`src/rtl/pipe_stage_pkg.sv`:
```
// Shared definitions for the reusable pipeline stage register.
// State encoding doubles as {skid_valid, main_valid}.
package pipe_stage_pkg;

    localparam logic [1:0] EMPTY = 2'b00;
    localparam logic [1:0] FULL  = 2'b01;
    localparam logic [1:0] SKID  = 2'b11;

    localparam logic CTRL_NOP = 1'b0;

endpackage

```
`src/rtl/sat_counter.sv`:
```
// Saturating up-counter with synchronous clear, used for bubble statistics.
module sat_counter #(
    parameter int WIDTH = 16
) (
    input  logic             clk,
    input  logic             rst_n,
    input  logic             inc,
    input  logic             clear,
    output logic [WIDTH-1:0] count
);

    logic [WIDTH-1:0] r_count;

    always_ff @(posedge clk or negedge rst_n) begin
        if (!rst_n) begin
            r_count <= '0;
        end else if (clear) begin
            r_count <= '0;
        end else if (inc && (r_count != {WIDTH{1'b1}})) begin
            r_count <= r_count + 1'b1;
        end
    end

    assign count = r_count;

endmodule

```
`src/rtl/pipe_stage_reg.sv`:
```
// Generic pipeline stage latch with a two-entry skid buffer.
// Control is zeroed on empty slots so bubbles act as NOPs.
module pipe_stage_reg #(
    parameter int DATA_WIDTH       = 64,
    parameter int CTRL_WIDTH       = 8,
    parameter int BUBBLE_CNT_WIDTH = 16
) (
    input  logic                        clk,
    input  logic                        rst_n,
    input  logic                        in_valid,
    output logic                        in_ready,
    input  logic [DATA_WIDTH-1:0]       in_data,
    input  logic [CTRL_WIDTH-1:0]       in_ctrl,
    input  logic                        stall,
    input  logic                        flush,
    output logic                        out_valid,
    input  logic                        out_ready,
    output logic [DATA_WIDTH-1:0]       out_data,
    output logic [CTRL_WIDTH-1:0]       out_ctrl,
    output logic [BUBBLE_CNT_WIDTH-1:0] bubble_cnt
);

    import pipe_stage_pkg::*;

    localparam logic [CTRL_WIDTH-1:0] L_NOP = CTRL_WIDTH'(CTRL_NOP);

    logic [1:0]            r_state;
    logic [DATA_WIDTH-1:0] r_main_data;
    logic [CTRL_WIDTH-1:0] r_main_ctrl;
    logic [DATA_WIDTH-1:0] r_skid_data;
    logic [CTRL_WIDTH-1:0] r_skid_ctrl;

    logic w_main_valid;
    logic w_skid_valid;
    logic w_push;
    logic w_pop;
    logic w_bubble;

    assign w_main_valid = (r_state != EMPTY);
    assign w_skid_valid = (r_state == SKID);

    // Ready looks only at registered skid state, never at out_ready.
    assign in_ready = !w_skid_valid && !stall;
    assign w_push   = in_valid && in_ready;
    assign w_pop    = w_main_valid && out_ready;
    assign w_bubble = out_ready && !w_main_valid;

    always_ff @(posedge clk or negedge rst_n) begin
        if (!rst_n) begin
            r_state     <= EMPTY;
            r_main_data <= '0;
            r_main_ctrl <= '0;
            r_skid_data <= '0;
            r_skid_ctrl <= '0;
        end else if (flush) begin
            r_state     <= EMPTY;
            r_main_ctrl <= L_NOP;
            r_skid_ctrl <= L_NOP;
        end else begin
            unique case (r_state)
                EMPTY: begin
                    if (w_push) begin
                        r_main_data <= in_data;
                        r_main_ctrl <= in_ctrl;
                        r_state     <= FULL;
                    end
                end
                FULL: begin
                    if (w_push && w_pop) begin
                        r_main_data <= in_data;
                        r_main_ctrl <= in_ctrl;
                    end else if (w_push) begin
                        r_skid_data <= in_data;
                        r_skid_ctrl <= in_ctrl;
                        r_state     <= SKID;
                    end else if (w_pop) begin
                        r_main_ctrl <= L_NOP;
                        r_state     <= EMPTY;
                    end
                end
                SKID: begin
                    if (w_pop) begin
                        r_main_data <= r_skid_data;
                        r_main_ctrl <= r_skid_ctrl;
                        r_skid_ctrl <= L_NOP;
                        r_state     <= FULL;
                    end
                end
                default: begin
                    r_state     <= EMPTY;
                    r_main_ctrl <= L_NOP;
                    r_skid_ctrl <= L_NOP;
                end
            endcase
        end
    end

    assign out_valid = w_main_valid;
    assign out_data  = r_main_data;
    assign out_ctrl  = r_main_ctrl;

    sat_counter #(
        .WIDTH (BUBBLE_CNT_WIDTH)
    ) u_bubble_cnt (
        .clk   (clk),
        .rst_n (rst_n),
        .inc   (w_bubble),
        .clear (1'b0),
        .count (bubble_cnt)
    );

endmodule

```
`config.mk`:
```
export PLATFORM = asap7
export DESIGN_NAME = pipe_stage_reg
export DESIGN_NICKNAME = d
export VERILOG_FILES = /design/src/rtl/pipe_stage_pkg.sv /design/src/rtl/sat_counter.sv /design/src/rtl/pipe_stage_reg.sv
export SDC_FILE = /design/constraint.sdc
export NUM_CORES = 1
export LEC_CHECK = 0
export BUFFER_PORTS_ARGS = -buffer_cell BUFx2_ASAP7_75t_R
export CAP_MARGIN = 20
export CORE_ASPECT_RATIO = 1.75
export CORE_UTILIZATION = 55
export CORNER = BC
export DETAILED_ROUTE_END_ITERATION = 10
export GPL_TIMING_DRIVEN = 0
export PLACE_DENSITY = 0.86
export SYNTH_ARGS = -nofsm -noshare
export SYNTH_HDL_FRONTEND = slang
export SYNTH_SLANG_ARGS = --single-unit
```
`constraint.sdc`:
```
# times in ps, capacitances in fF
create_clock -name clk -period 190 [get_ports clk]
set_input_delay 19 -clock clk [delete_from_list [all_inputs] [get_ports clk]]
set_output_delay 19 -clock clk [all_outputs]
set_load 1 [all_outputs]
```
---- Word level (Yosys, flattened, before mapping) ----
Cells that the tools add are included.
word-level totals
  register bits after elaboration ......... 162
  input bits .............................. 78
  output and inout port bits .............. 90
  word-level logic and storage cells ...... 61
operators by class
  $add $sub $neg .......................... 1
  equality and inequality tests ........... 14
  multiplexer cells ....................... 21
  bitwise gates (word level) .............. 2
  reductions and logical operators ........ 17
operator list
  kind                                                                     number
  64-bit 2-to-1 mux                                                        3
  64-bit case mux with 3 select lines                                      1
  8-bit 2-to-1 mux                                                         8
  8-bit case mux with 3 select lines                                       2
  16-bit by 1-bit adder with 16-bit output, second input constant          1
  16-bit inequality test, second input constant                            1
  4-bit AND reduction                                                      4
  2-bit 2-to-1 mux                                                         6
  4-bit inequality test, second input constant                             3
  3-bit inequality test, second input constant                             3
  1-bit logical AND                                                        6
  2-bit inequality test, second input constant                             3
  2-bit case mux with 3 select lines                                       1
  5-bit AND reduction                                                      1
  1-bit logical NOT                                                        3
  3-bit by 2-bit inequality test with 1-bit output, second input constant  1
  3-bit nonzero test                                                       1
  2-bit by 1-bit == test with 1-bit output, second input constant          1
  2-bit == test, second input constant                                     1
  2-bit logical NOT                                                        1
  2-bit by 1-bit inequality test with 1-bit output, second input constant  1
  1-bit NOT                                                                2
  2-bit nonzero test                                                       1

---- Longest topological paths before layout ----
Gate-level depths: netlist of the first run.
  word-level depth ........................ 8
  mapped depth ............................ 7
  gate-level depth less buffers ........... 4

---- Modules after synthesis ----
A second synthesis of the first run with hierarchy kept.
second synthesis, totals
  cell total of the unflattened synthesis .. 823
  area total of the unflattened synthesis .. 122.457 um^2
modules (own cells, without submodules)
  module          times used  cells each  area each (um^2)  seq. area each (um^2)
  pipe_stage_reg  1           730         109.598           55.346
  sat_counter     1           93          12.860            6.065

---- Least setup slack after synthesis of the first run ----
OpenSTA, ideal clock, no wires.
  path kind ............................... flip-flop to flip-flop
  start ................................... register r_state[1]
  end ..................................... register r_skid_data[13]
  setup time .............................. 14.6 ps
  data arrival time ....................... 163.2 ps
  data required time ...................... 175.4 ps
  slack ................................... 12.1 ps
  stages on the path, launching flop included .. 8
  buffers on the path ..................... 3
  clock period less this slack ............ 177.9 ps
  path through ............................ DFFASRHQNx1 BUFx6f INVx2 OR5x1 NOR2x1 BUFx2 BUFx3 OA21x2
on the way
  word-level cells in the longest chain between the ends .. 7
  elaborated cells on any way between the ends .. 10
  classes of those cells .................. 2 x eq/ne; 1 x bitwise; 7 x reduce/logical
ends and longest elaborated chain
  what                             RTL line              source
  from (decl)                      pipe_stage_reg.sv:27  logic [1:0] r_state;
  from (signal assigned)           pipe_stage_reg.sv:50  r_state <= EMPTY;
  from (signal assigned)           pipe_stage_reg.sv:56  r_state <= EMPTY;
  from (signal assigned)           pipe_stage_reg.sv:65  r_state <= FULL;
  2-bit == test                    pipe_stage_reg.sv:40  assign w_skid_valid = (r_state == SKID);
  1-bit logical NOT                pipe_stage_reg.sv:43  assign in_ready = !w_skid_valid && !stall;
  1-bit logical AND                pipe_stage_reg.sv:43
  1-bit logical AND                pipe_stage_reg.sv:44  assign w_push = in_valid && in_ready;
  1-bit logical AND                pipe_stage_reg.sv:69  if (w_push && w_pop) begin
  1-bit NOT (no line)              n/a
  4-bit AND reduction (no line) *  n/a
  to (signal assigned)             pipe_stage_reg.sv:73  r_skid_data <= in_data;
  to (decl)                        pipe_stage_reg.sv:30  logic [DATA_WIDTH-1:0] r_skid_data;
Mark *: on every way between the ends. The rest lies on a longest branch, timed or not.
A chain may end at the register's enable or synchronous reset.

---- Worst setup path in the final report of the first run ----
  start ................................... register r_state[1]
  end ..................................... register r_skid_data[23]
Same word-level chain as after synthesis.

==> metrics.txt, run 1 <==
Worst Hold Class=in -> reg; WS Path Type=reg -> reg; startpoint types=register; WL/cell=1.96 um; share of cells above drive strength 1=0.381; clock tree root driver cell=BUFx4; DRC=0; clock transition at the registers of the reported paths=13 ps; Crit. Startpoint=r_state[1]$_DFFE_PN0P_; Rel. slew slack=0.528; largest net degree at the start of global routing=77; Area after DPL=150 um^2; pwr dens=22500 nW/um^2; status=complete, but fails checks; I/O pin cnt=168; GR Util All Layers=0.129; via count=10530; routed vias/inst=6.63; Routed WL=3110 um; design area=171 um^2; core area=224 um^2; Final Hold Vio Count=0; dpl cells=1377; Slew Viols, Final=0; Netlist cell types=36; clk buf depth=2; Die Y-Extent=22.0 um; Setup WS post-layout=-9.25 ps; fin nets=1507; cells along the critical path=BUFx6f -> INVx3 -> OR5x1 -> NOR2x1 -> BUFx6f -> BUFx6f -> OA21x2; CTS tree=done; Worst path max stage delay=49 ps; most frequent CP cell=BUFx6f; count of state elements after synthesis=162; first-pass GRT wire length=4920 um; total power after layout=0.00385 W; synth warn=1; Tmin final=199 ps; PortBufs=166; maximum VDD drop=7.28 mV; Non-Filler Instances=1588; die area=295 um^2; unrepaired setup endpoints after global routing=true; starting DRC count in detailed routing=188; RePlAce Congestion=0.546; final worst path period share=1.05; Initial Util=0.561; Antenna Cells=0; hold path start=stall; commonest non-fill, non-tap cell in the layout=BUFx2; Clk Latency, worst-skew pair=64 ps; Sink Count=162; CP required=238 ps; Syn Std Cell Area=125 um^2; final setup fails=111; Core Rows=73; H-tree depth=4; f_max=5.02 GHz; FILL cells=1048; antenna-violating nets left=0; Num CTS Buffers=17; Final Skew=4.12 ps; final HPWL from detailed placement=2120 um; Layout area overhead=36.3%; P_leak=91.8 nW; Worst EP arrival=247 ps; die width=13.4 um; CP endpoint kind=register; Mapped Cells=902; CP Max Fanout=10; Critical R2R Launch=r_state[1]$_DFFE_PN0P_; failing checks=setup timing; vias in the first global route=9966; register area share after synthesis=0.489; Avg Inst Size Synth=0.139 um^2; total of max-cap violations=0; Pre-antenna DRT Iters=4; total grt overflow=0; worst slew pin tran=151 ps; Slowest cell on crit path=DFFASRHQNx1; most frequent cells in the layout=334 x BUFx2, 167 x INVx1, 162 x DFFASRHQNx1, 162 x TIEHIx1, 138 x OR3x1
[per-layer routing]
layer	share of wire	track usage	wire length [um]
M2	0.30	0.255	928
M3	0.56	0.297	1750
M4	0.10	0.0354	313
M5	0.038	0.0403	118
M6	0	0	0
M7	0	0	0
[worst max-delay path, delay by kind of cell (launching register included)]
family                 cells  cell delay, ps
buffers and inverters      4              61
and+or+nand+nor            2              50
DFF                        1              49
AOI/OAI and AO/OA          1              16
[kinds of logic (layout without fill, tap and decap cells)]
family          after synthesis  count (layout)  synth area share
compound gates              172             172             0.154
xor+xnor                     11              11            0.0144
buf+inv                     238             616             0.106
flops                       162             162             0.489
other cells                   1             162          0.000349
simple gates                318             319             0.236
[through the flow]
| step | hold slack (ps) | TNS, ps | utilization | setup slack, ps |
|---|---|---|---|---|
| after floorplan | 2.10 | 0 | - | 12.1 |
| after global placement | 38.5 | -4920 | 0.666 | -39.0 |
| after detailed placement | 28.4 | -708 | 0.669 | -8.36 |
| after CTS | 0.100 | -697 | 0.757 | -11.3 |
| after global routing | 0.140 | -903 | 0.765 | -12.0 |
| final | 2.83 | -527 | 0.765 | -9.25 |
[registers in the layout (all words and copies together) (netlist names)]
name	cells
r_skid_data	64
u_bubble_cnt.count	16
r_skid_ctrl	8
r_state	2
out_ctrl	8
out_data	64
[report_power, final]
part | leakage (nW) | switching, W | internal (W)
Clock | 4.83 | 0.000525 | 0.000681
Combinational | 68.0 | 0.000460 | 0.000547
Sequential | 18.9 | 0.000204 | 0.00144
[cells in the mapped netlist]
master | number | area share
BUFx2 | 45 | 0.026
INVx1 | 167 | 0.058
AND5x1 | 8 | 0.0074
OA22x2 | 8 | 0.0093
AO31x2 | 1 | 0.0019
OR5x1 | 5 | 0.0046
INVx2 | 1 | 0.00046
AND3x1 | 2 | 0.0014
AND2x2 | 2 | 0.0014
OR2x2 | 5 | 0.0035
AO21x1 | 16 | 0.011
AOI21x1 | 65 | 0.060
XNOR2x2 | 8 | 0.010
NOR3x1 | 2 | 0.0026
TIEHIx1 | 1 | 0.00035
NOR2x1 | 9 | 0.0063
BUFx3 | 17 | 0.012
XNOR2x1 | 3 | 0.0042
NAND3x1 | 2 | 0.0026
OR3x2 | 1 | 0.00081
AND4x2 | 1 | 0.00093
OA21x2 | 68 | 0.055
DFFASRHQNx1 | 162 | 0.49
OAI21x1 | 2 | 0.0019
NAND2x2 | 1 | 0.0012
BUFx4f | 1 | 0.00093
AND4x1 | 64 | 0.052
OAI22x1 | 8 | 0.0093
OR3x1 | 138 | 0.096
OA211x2 | 1 | 0.00093
OR4x1 | 4 | 0.0033
NAND2x1 | 74 | 0.052
AO32x1 | 1 | 0.00093
OA31x2 | 1 | 0.0017
AOI211x1 | 1 | 0.0014
BUFx6f | 7 | 0.0081
[what timing repair did]
| item | 4_1_cts | 5_1_grt |
|---|---|---|
| hold buffers | 152 | 0 |
| resized for setup | 74 | 21 |
| setup buffers | 13 | 10 |
| cloned | 3 | 4 |
| hold endpoints to repair | 208 | 0 |
| setup endpoints to repair | 130 | 154 |
| pin swaps | 5 | 9 |
[final timing paths]
kind | end | slack, ps | cells past startpoint
worst max-delay path | r_skid_data[23]$_DFFE_PN0P_ | -9 | 7
worst min-delay path | r_state[0]$_DFFE_PN0P_ | 3 | 4
worst max register to register | r_skid_data[23]$_DFFE_PN0P_ | -9 | 7
worst min register to register | out_ctrl[4]$_DFFE_PN0P_ | 39 | 1
max in group asynchronous | r_skid_data[25]$_DFFE_PN0P_ | 127 | 5
min in group asynchronous | u_bubble_cnt.count[0]$_DFFE_PN0P_ | 6 | 5
[cell type report]
type | instances | area, um^2 | share of cell area
multi-input cells | 502 | 51.2 | 0.299
flip-flops and latches | 162 | 61.4 | 0.359
inverters | 168 | 7.38 | 0.0431
clock inverters | 10 | 0.860 | 0.00503
clock buffers | 22 | 4.42 | 0.0258
tie cells | 162 | 7.09 | 0.0414
well taps | 146 | 4.26 | 0.0249
plain buffers | 67 | 7.39 | 0.0432
repair buffers | 349 | 27.0 | 0.158
(Power assumes the default switching activity.)
==> inputs of run 2 (changes only) <==
SYNTH_HIERARCHICAL = 1   (was unset)
SYNTH_MINIMUM_KEEP_SIZE = 0   (was unset)
==> metrics.txt, run 2 <==
status=complete, but fails checks; failing checks=setup timing; final HPWL from detailed placement=2010 um (-5.2%); Critical R2R Launch=r_state[1]$_DFFE_PN0P_; H-tree depth=4 (unchanged); Area after DPL=147 um^2 (-1.8%); Num CTS Buffers=17 (unchanged); total of max-cap violations=0 (unchanged); Synth area leaders=DFFASRHQNx1 50%, AOI21x1 12%, AO21x1 5.6%; CP endpoint kind=register; pwr dens=20200 nW/um^2 (-10%); Reg2Reg Depth=9 (+2); via count=10843 (+3.0%); Mapped Cells=823 (-8.8%); WS Path Type=reg -> reg; Routed WL=3420 um (+9.9%); Final Skew=3.89 ps (-0.229 ps); register area share after synthesis=0.501 (+0.0120); CP required=238 ps (about the same); PortBufs=167 (+0.60%); design area=181 um^2 (+6.1%); most numerous cell in the Yosys netlist=DFFASRHQNx1; P_leak=107 nW (+17%); startpoint types=register; I/O pin cnt=168 (unchanged); Worst Hold Depth=5 (+1); Die Y-Extent=21.7 um (-1.1%); maximum VDD drop=13.7 mV (+88%); first-pass GRT wire length=5130 um (+4.4%); GR Util All Layers=0.138 (+0.00882); Worst Hold Class=in -> reg; Worst EP arrival=275 ps (+28 ps); share of cells above drive strength 1=0.403 (+0.0223); fin nets=1530 (+1.5%); WHS Endpoint=out_data[0]$_DFFE_PN0P_; final worst path period share=1.19 (+0.146); f_max=4.41 GHz (-12%); Initial Util=0.561 (about the same); Clk Latency, worst-skew pair=64 ps (about the same); post-layout util=0.831 (+0.0655); largest net degree at the start of global routing=63 (-18%); DRC=0 (unchanged); Final Hold Vio Count=0 (unchanged); Syn Std Cell Area=122 um^2 (-2.4%); die width=13.3 um (-1.0%); routed vias/inst=6.74 (+1.7%); Avg Inst Size Synth=0.149 um^2 (+7.0%); CTS tree=done; Post-synth top cells=162 x DFFASRHQNx1, 131 x AOI21x1, 101 x INVx1; final setup fails=161 (+45%); Setup TNS Final=-2028 ps (-1501 ps); share of flip-flops with an asynchronous set or reset=1.00 (unchanged); Pre-antenna DRT Iters=4 (unchanged); Layout area overhead=48.1%; hold path start=in_data[0]; top_reg_cell synth=DFFASRHQNx1; Sink Count=162 (unchanged); unrepaired setup endpoints after global routing=true; FF-to-FF End=u_bubble_cnt/count[13]$_DFFE_PN0P_; CP Max Fanout=6 (-4); worst slew pin tran=190 ps (+38.6 ps); Rel. slew slack=0.408 (-0.120); Tmin final=227 ps (+27.7 ps); cell taking the most area after synthesis=DFFASRHQNx1; antenna-violating nets left=0 (unchanged); most frequent cells in the layout=419 x BUFx2, 162 x DFFASRHQNx1, 162 x TIEHIx1; clk buf depth=2 (unchanged); core area=218 um^2 (-2.3%); synth warn=33 (+32); vias in the first global route=10358 (+3.9%); Netlist cell types=39 (+8.3%); Setup WS post-layout=-37.0 ps (-27.7 ps); count of state elements after synthesis=162 (unchanged); Synth top area share=0.501 (+0.0120); starting DRC count in detailed routing=257 (+37%); Core Rows=72 (-1.4%); total grt overflow=0 (unchanged); commonest non-fill, non-tap cell in the layout=BUFx2; clock transition at the registers of the reported paths=12 ps (about the same); die area=289 um^2 (-2.1%); clock tree root driver cell=BUFx4; WL/cell=2.12 um (+8.6%); Slew Viols, Final=0 (unchanged); R2R setup slack=-37 ps (-28 ps); RePlAce Congestion=0.554 (+1.4%); Antenna Cells=0 (unchanged)
==> run 2: layout make-up <==
type | count | area [um^2]
clock inverter | 2 | 0.160
fill | 796 | 36.9
clock buffer | 29 | 5.07
tap | 144 | 4.20
tie | 165 | 7.22
buffer | 65 | 10.7
multi-input combinational | 490 | 50.3
sequential | 162 | 61.4
timing repair buffer | 450 | 37.9
inverter | 101 | 4.43
==> run 2: logic make-up (layout without fill, tap and decap cells) <==
kind of cell / Yosys count / after routing / synth area share
and+or+nand+nor: 259 / 260 / 0.200
AOI/OAI and AO/OA: 228 / 228 / 0.203
buffers and inverters: 169 / 647 / 0.0914
DFF: 162 / 162 / 0.501
other: 3 / 165 / 0.00107
xor gates and xnor gates: 2 / 2 / 0.00262
==> run 2: critical path, cell delays in order (launching register included) <==
cell and delay, ps:
DFFASRHQNx1 46, BUFx6f 17, BUFx12f 12, BUFx12f 11, AND3x1 19, INVx2 8, OR3x2 31, OR4x2 35
NAND2x1 9, AND3x2 21
==> run 2: how the worst max path moves through the flow <==
stage,from,to,slack [ps]
floorplan,r_state[1]$_DFFE_PN0P_,u_bubble_cnt/count[13]$_DFFE_PN0P_,-39
global placement,r_state[1]$_DFFE_PN0P_,u_bubble_cnt/count[13]$_DFFE_PN0P_,-55
detailed placement,r_state[1]$_DFFE_PN0P_,u_bubble_cnt/count[13]$_DFFE_PN0P_,-55
CTS,r_state[1]$_DFFE_PN0P_,u_bubble_cnt/count[13]$_DFFE_PN0P_,-34
global route,r_state[1]$_DFFE_PN0P_,u_bubble_cnt/count[13]$_DFFE_PN0P_,-41
finish,r_state[1]$_DFFE_PN0P_,u_bubble_cnt/count[13]$_DFFE_PN0P_,-37
==> run 2: where the power goes <==
group | leakage, nW | total (W) | internal [W] | switching (W)
Clock | 4.76 | 0.00120 | 0.000725 | 0.000477
Sequential | 19.3 | 0.00157 | 0.00139 | 0.000181
Combinational | 83.3 | 0.000889 | 0.000479 | 0.000410
Total | 107 | 0.00366 | 0.00259 | 0.00107
==> run 2: timing repair <==
item                                    4_1_cts  5_1_grt
gates resized for setup                      73       97
setup buffers                                22       12
hold buffers                                225        2
pin swaps                                    11       16
endpoints found under the setup margin      128      159
endpoints found under the hold margin       197        2
cloned                                        5       17
==> run 2: through the flow <==
| step | power [W] | cells | hold slack (ps) | setup slack, ps |
|---|---|---|---|---|
| 3_5_place_dp | 0.00230 | 1298 | 35.9 | -54.5 |
| 3_3_place_gp | 0.00228 | 1296 | 35.8 | -54.6 |
| 5_1_grt | 0.00375 | 1608 | 1.42 | -40.8 |
| 2_1_floorplan | 0.00204 | 985 | 2.10 | -39.1 |
| 4_1_cts | 0.00361 | 1579 | 1.04 | -33.6 |
| 6_report | 0.00366 | 1608 | 3.44 | -37.0 |
==> run 2: routing by layer <==
metal  vias to the layer above  routed length [um]  global-route usage
M1                        3917                   -                   -
M2                        5819                 965               0.268
M3                         960                1950               0.314
M4                         147                 358              0.0414
M5                           0                 146              0.0487
M6                           0                   0                   0
M7                           -                   0                   0
==> inputs of run 3 (changes only) <==
BUFFER_PORTS_ARGS = -buffer_cell BUFx4_ASAP7_75t_R   (was -buffer_cell BUFx2_ASAP7_75t_R)
PLACE_DENSITY = 0.88   (was 0.86)
==> metrics.txt, run 3 (synthesis gave the netlist of run 2 again) <==
CTS tree=done; routed vias/inst=6.88 (+2.1%); Slowest cell on crit path=DFFASRHQNx1; core area=218 um^2 (unchanged); PortBufs=167 (unchanged); Final Hold Vio Count=0 (unchanged); failing checks=setup timing; Antenna Cells=0 (unchanged); f_max=4.41 GHz (+0.19%); H-tree depth=4 (unchanged); starting DRC count in detailed routing=275 (+7.0%); die area=289 um^2 (unchanged); die width=13.3 um (unchanged); total of max-cap violations=0 (unchanged); Die Y-Extent=21.7 um (unchanged); Worst EP arrival=275 ps (about the same); WS Path Type=reg -> reg; via count=11102 (+2.4%); M4 WL=372 um (+3.9%); I/O pin cnt=168 (unchanged); P_leak=113 nW (+5.3%); clk buf depth=2 (unchanged); share of cells above drive strength 1=0.404 (+0.00135); dpl ws=-54.9 ps (-0.409 ps); unrepaired setup endpoints after global routing=true; M3 WL=2030 um (+4.5%); CP Max Fanout=6 (unchanged); Clk Latency, worst-skew pair=64 ps (about the same); final worst path period share=1.19 (-0.00222); most frequent cells in the layout=247 x BUFx2, 170 x BUFx4, 162 x DFFASRHQNx1, 162 x TIEHIx1, 131 x AOI21x1; clock transition at the registers of the reported paths=12 ps (about the same); Final Skew=4.05 ps (+0.168 ps); clock tree root driver cell=BUFx4; CP endpoint kind=register; GR Util All Layers=0.140 (+0.00205); most frequent CP cell=BUFx12f; Sink Count=162 (unchanged); Initial Util=0.561 (unchanged); cell family with most CP delay=simple AND/OR/NAND/NOR gates; Setup WS post-layout=-36.6 ps (+0.422 ps); fin nets=1535 (+0.33%); Layout area overhead=51.8%; Worst Hold Class=in -> reg; worst slew pin tran=140 ps (-49.1 ps); dpl cells=1298 (unchanged); M2 Wirelength=965 um (unchanged); antenna-violating nets left=0 (unchanged); commonest non-fill, non-tap cell in the layout=BUFx2; status=complete, but fails checks; vias in the first global route=10182 (-1.7%); Pre-antenna DRT Iters=4 (unchanged); Non-Filler Instances=1613 (+0.31%); Worst path max stage delay=47 ps (about the same); first-pass GRT wire length=5180 um (+0.90%); pwr dens=20200 nW/um^2 (+0.27%); Slew Viols, Final=0 (unchanged); RePlAce Congestion=0.565 (+2.1%); final HPWL from detailed placement=2030 um (+1.0%); Routed WL=3550 um (+4.0%); largest net degree at the start of global routing=75 (+19%); WL/cell=2.20 um (+3.7%); Num CTS Buffers=17 (unchanged); Core Rows=72 (unchanged); CP required=239 ps (about the same); CP Buf/Inv Count=4 (unchanged); Rel. slew slack=0.561 (+0.153); DRC=0 (unchanged); Tmin final=227 ps (-0.422 ps); Setup TNS Final=-4020 ps (-1992 ps); startpoint types=register; maximum VDD drop=12.7 mV (-7.2%); cells along the critical path=BUFx6f -> BUFx12f -> BUFx12f -> AND3x1 -> INVx2 -> OR3x2 -> OR4x2 -> NAND2x1 -> AND3x2; final setup fails=163 (+1.2%); total grt overflow=0 (unchanged)
run 3: cell types whose count changed in the layout (fill, tap and decap cells not counted), sizes merged:
cell and delta:
BUF +1, INV +4
run 3: metal layers:
metal	global-route usage	up-vias	share of wire
M1	-	3927	-
M2	0.270	5990	0.27
M3	0.315	1008	0.57
M4	0.0344	175	0.10
M5	0.0628	2	0.051
M6	0	0	0
M7	0	-	0
run 3: repair_timing:
action                                  in CTS  in global routing
gates cloned                                 1                 21
endpoints found under the setup margin     128                160
hold buffers                               216                  9
pin swaps                                    8                 79
setup buffers                               16                 26
hold endpoints to repair                   303                 14
resized for setup                           51                126
run 3: path summary, 6_finish.rpt:
check,start,end,slack [ps],cells after the start
max,r_state[1]$_DFFE_PN0P_,u_bubble_cnt/count[13]$_DFFE_PN0P_,-37,9
min in group asynchronous,rst_n,out_ctrl[1]$_DFFE_PN0P_,15,5
max in group asynchronous,rst_n,out_data[34]$_DFFE_PN0P_,84,6
max reg2reg,r_state[1]$_DFFE_PN0P_,u_bubble_cnt/count[13]$_DFFE_PN0P_,-37,9
min reg2reg,out_data[7]$_DFFE_PN0P_,out_data[7]$_DFFE_PN0P_,39,1
min,in_valid,r_state[0]$_DFFE_PN0P_,6,4
run 3: tightest hold or removal path: stages:
cell and delay, ps:
BUFx4 19, AO32x1 19, BUFx3 11, AND2x2 12
run 3: power breakdown:
group / switching (W) / internal [W]
Sequential: 0.000184 / 0.00139
Clock: 0.000499 / 0.000720
Combinational: 0.000413 / 0.000556
run 3: area by class of cell:
| cell class | count | area (um^2) |
|---|---|---|
| clock inverters | 6 | 0.496 |
| multi-input cells | 490 | 50.2 |
| tie cells | 165 | 7.22 |
| flip-flops and latches | 162 | 61.4 |
| well taps | 144 | 4.20 |
| plain buffers | 64 | 9.67 |
| fillers | 747 | 32.5 |
| clock buffers | 25 | 4.84 |
| inverters | 101 | 4.43 |
| repair buffers | 456 | 43.4 |
run 3: stage by stage:
stage | hold WS (ps) | util | power [W] | area, um^2
after detailed placement | 28.2 | 0.694 | 0.00238 | 152
after global routing | 1.67 | 0.851 | 0.00385 | 186
after floorplan | 2.10 | - | 0.00204 | 130
after global placement | 39.1 | 0.692 | 0.00236 | 151
final | 5.70 | 0.851 | 0.00376 | 186
after CTS | 0.0813 | 0.805 | 0.00368 | 176
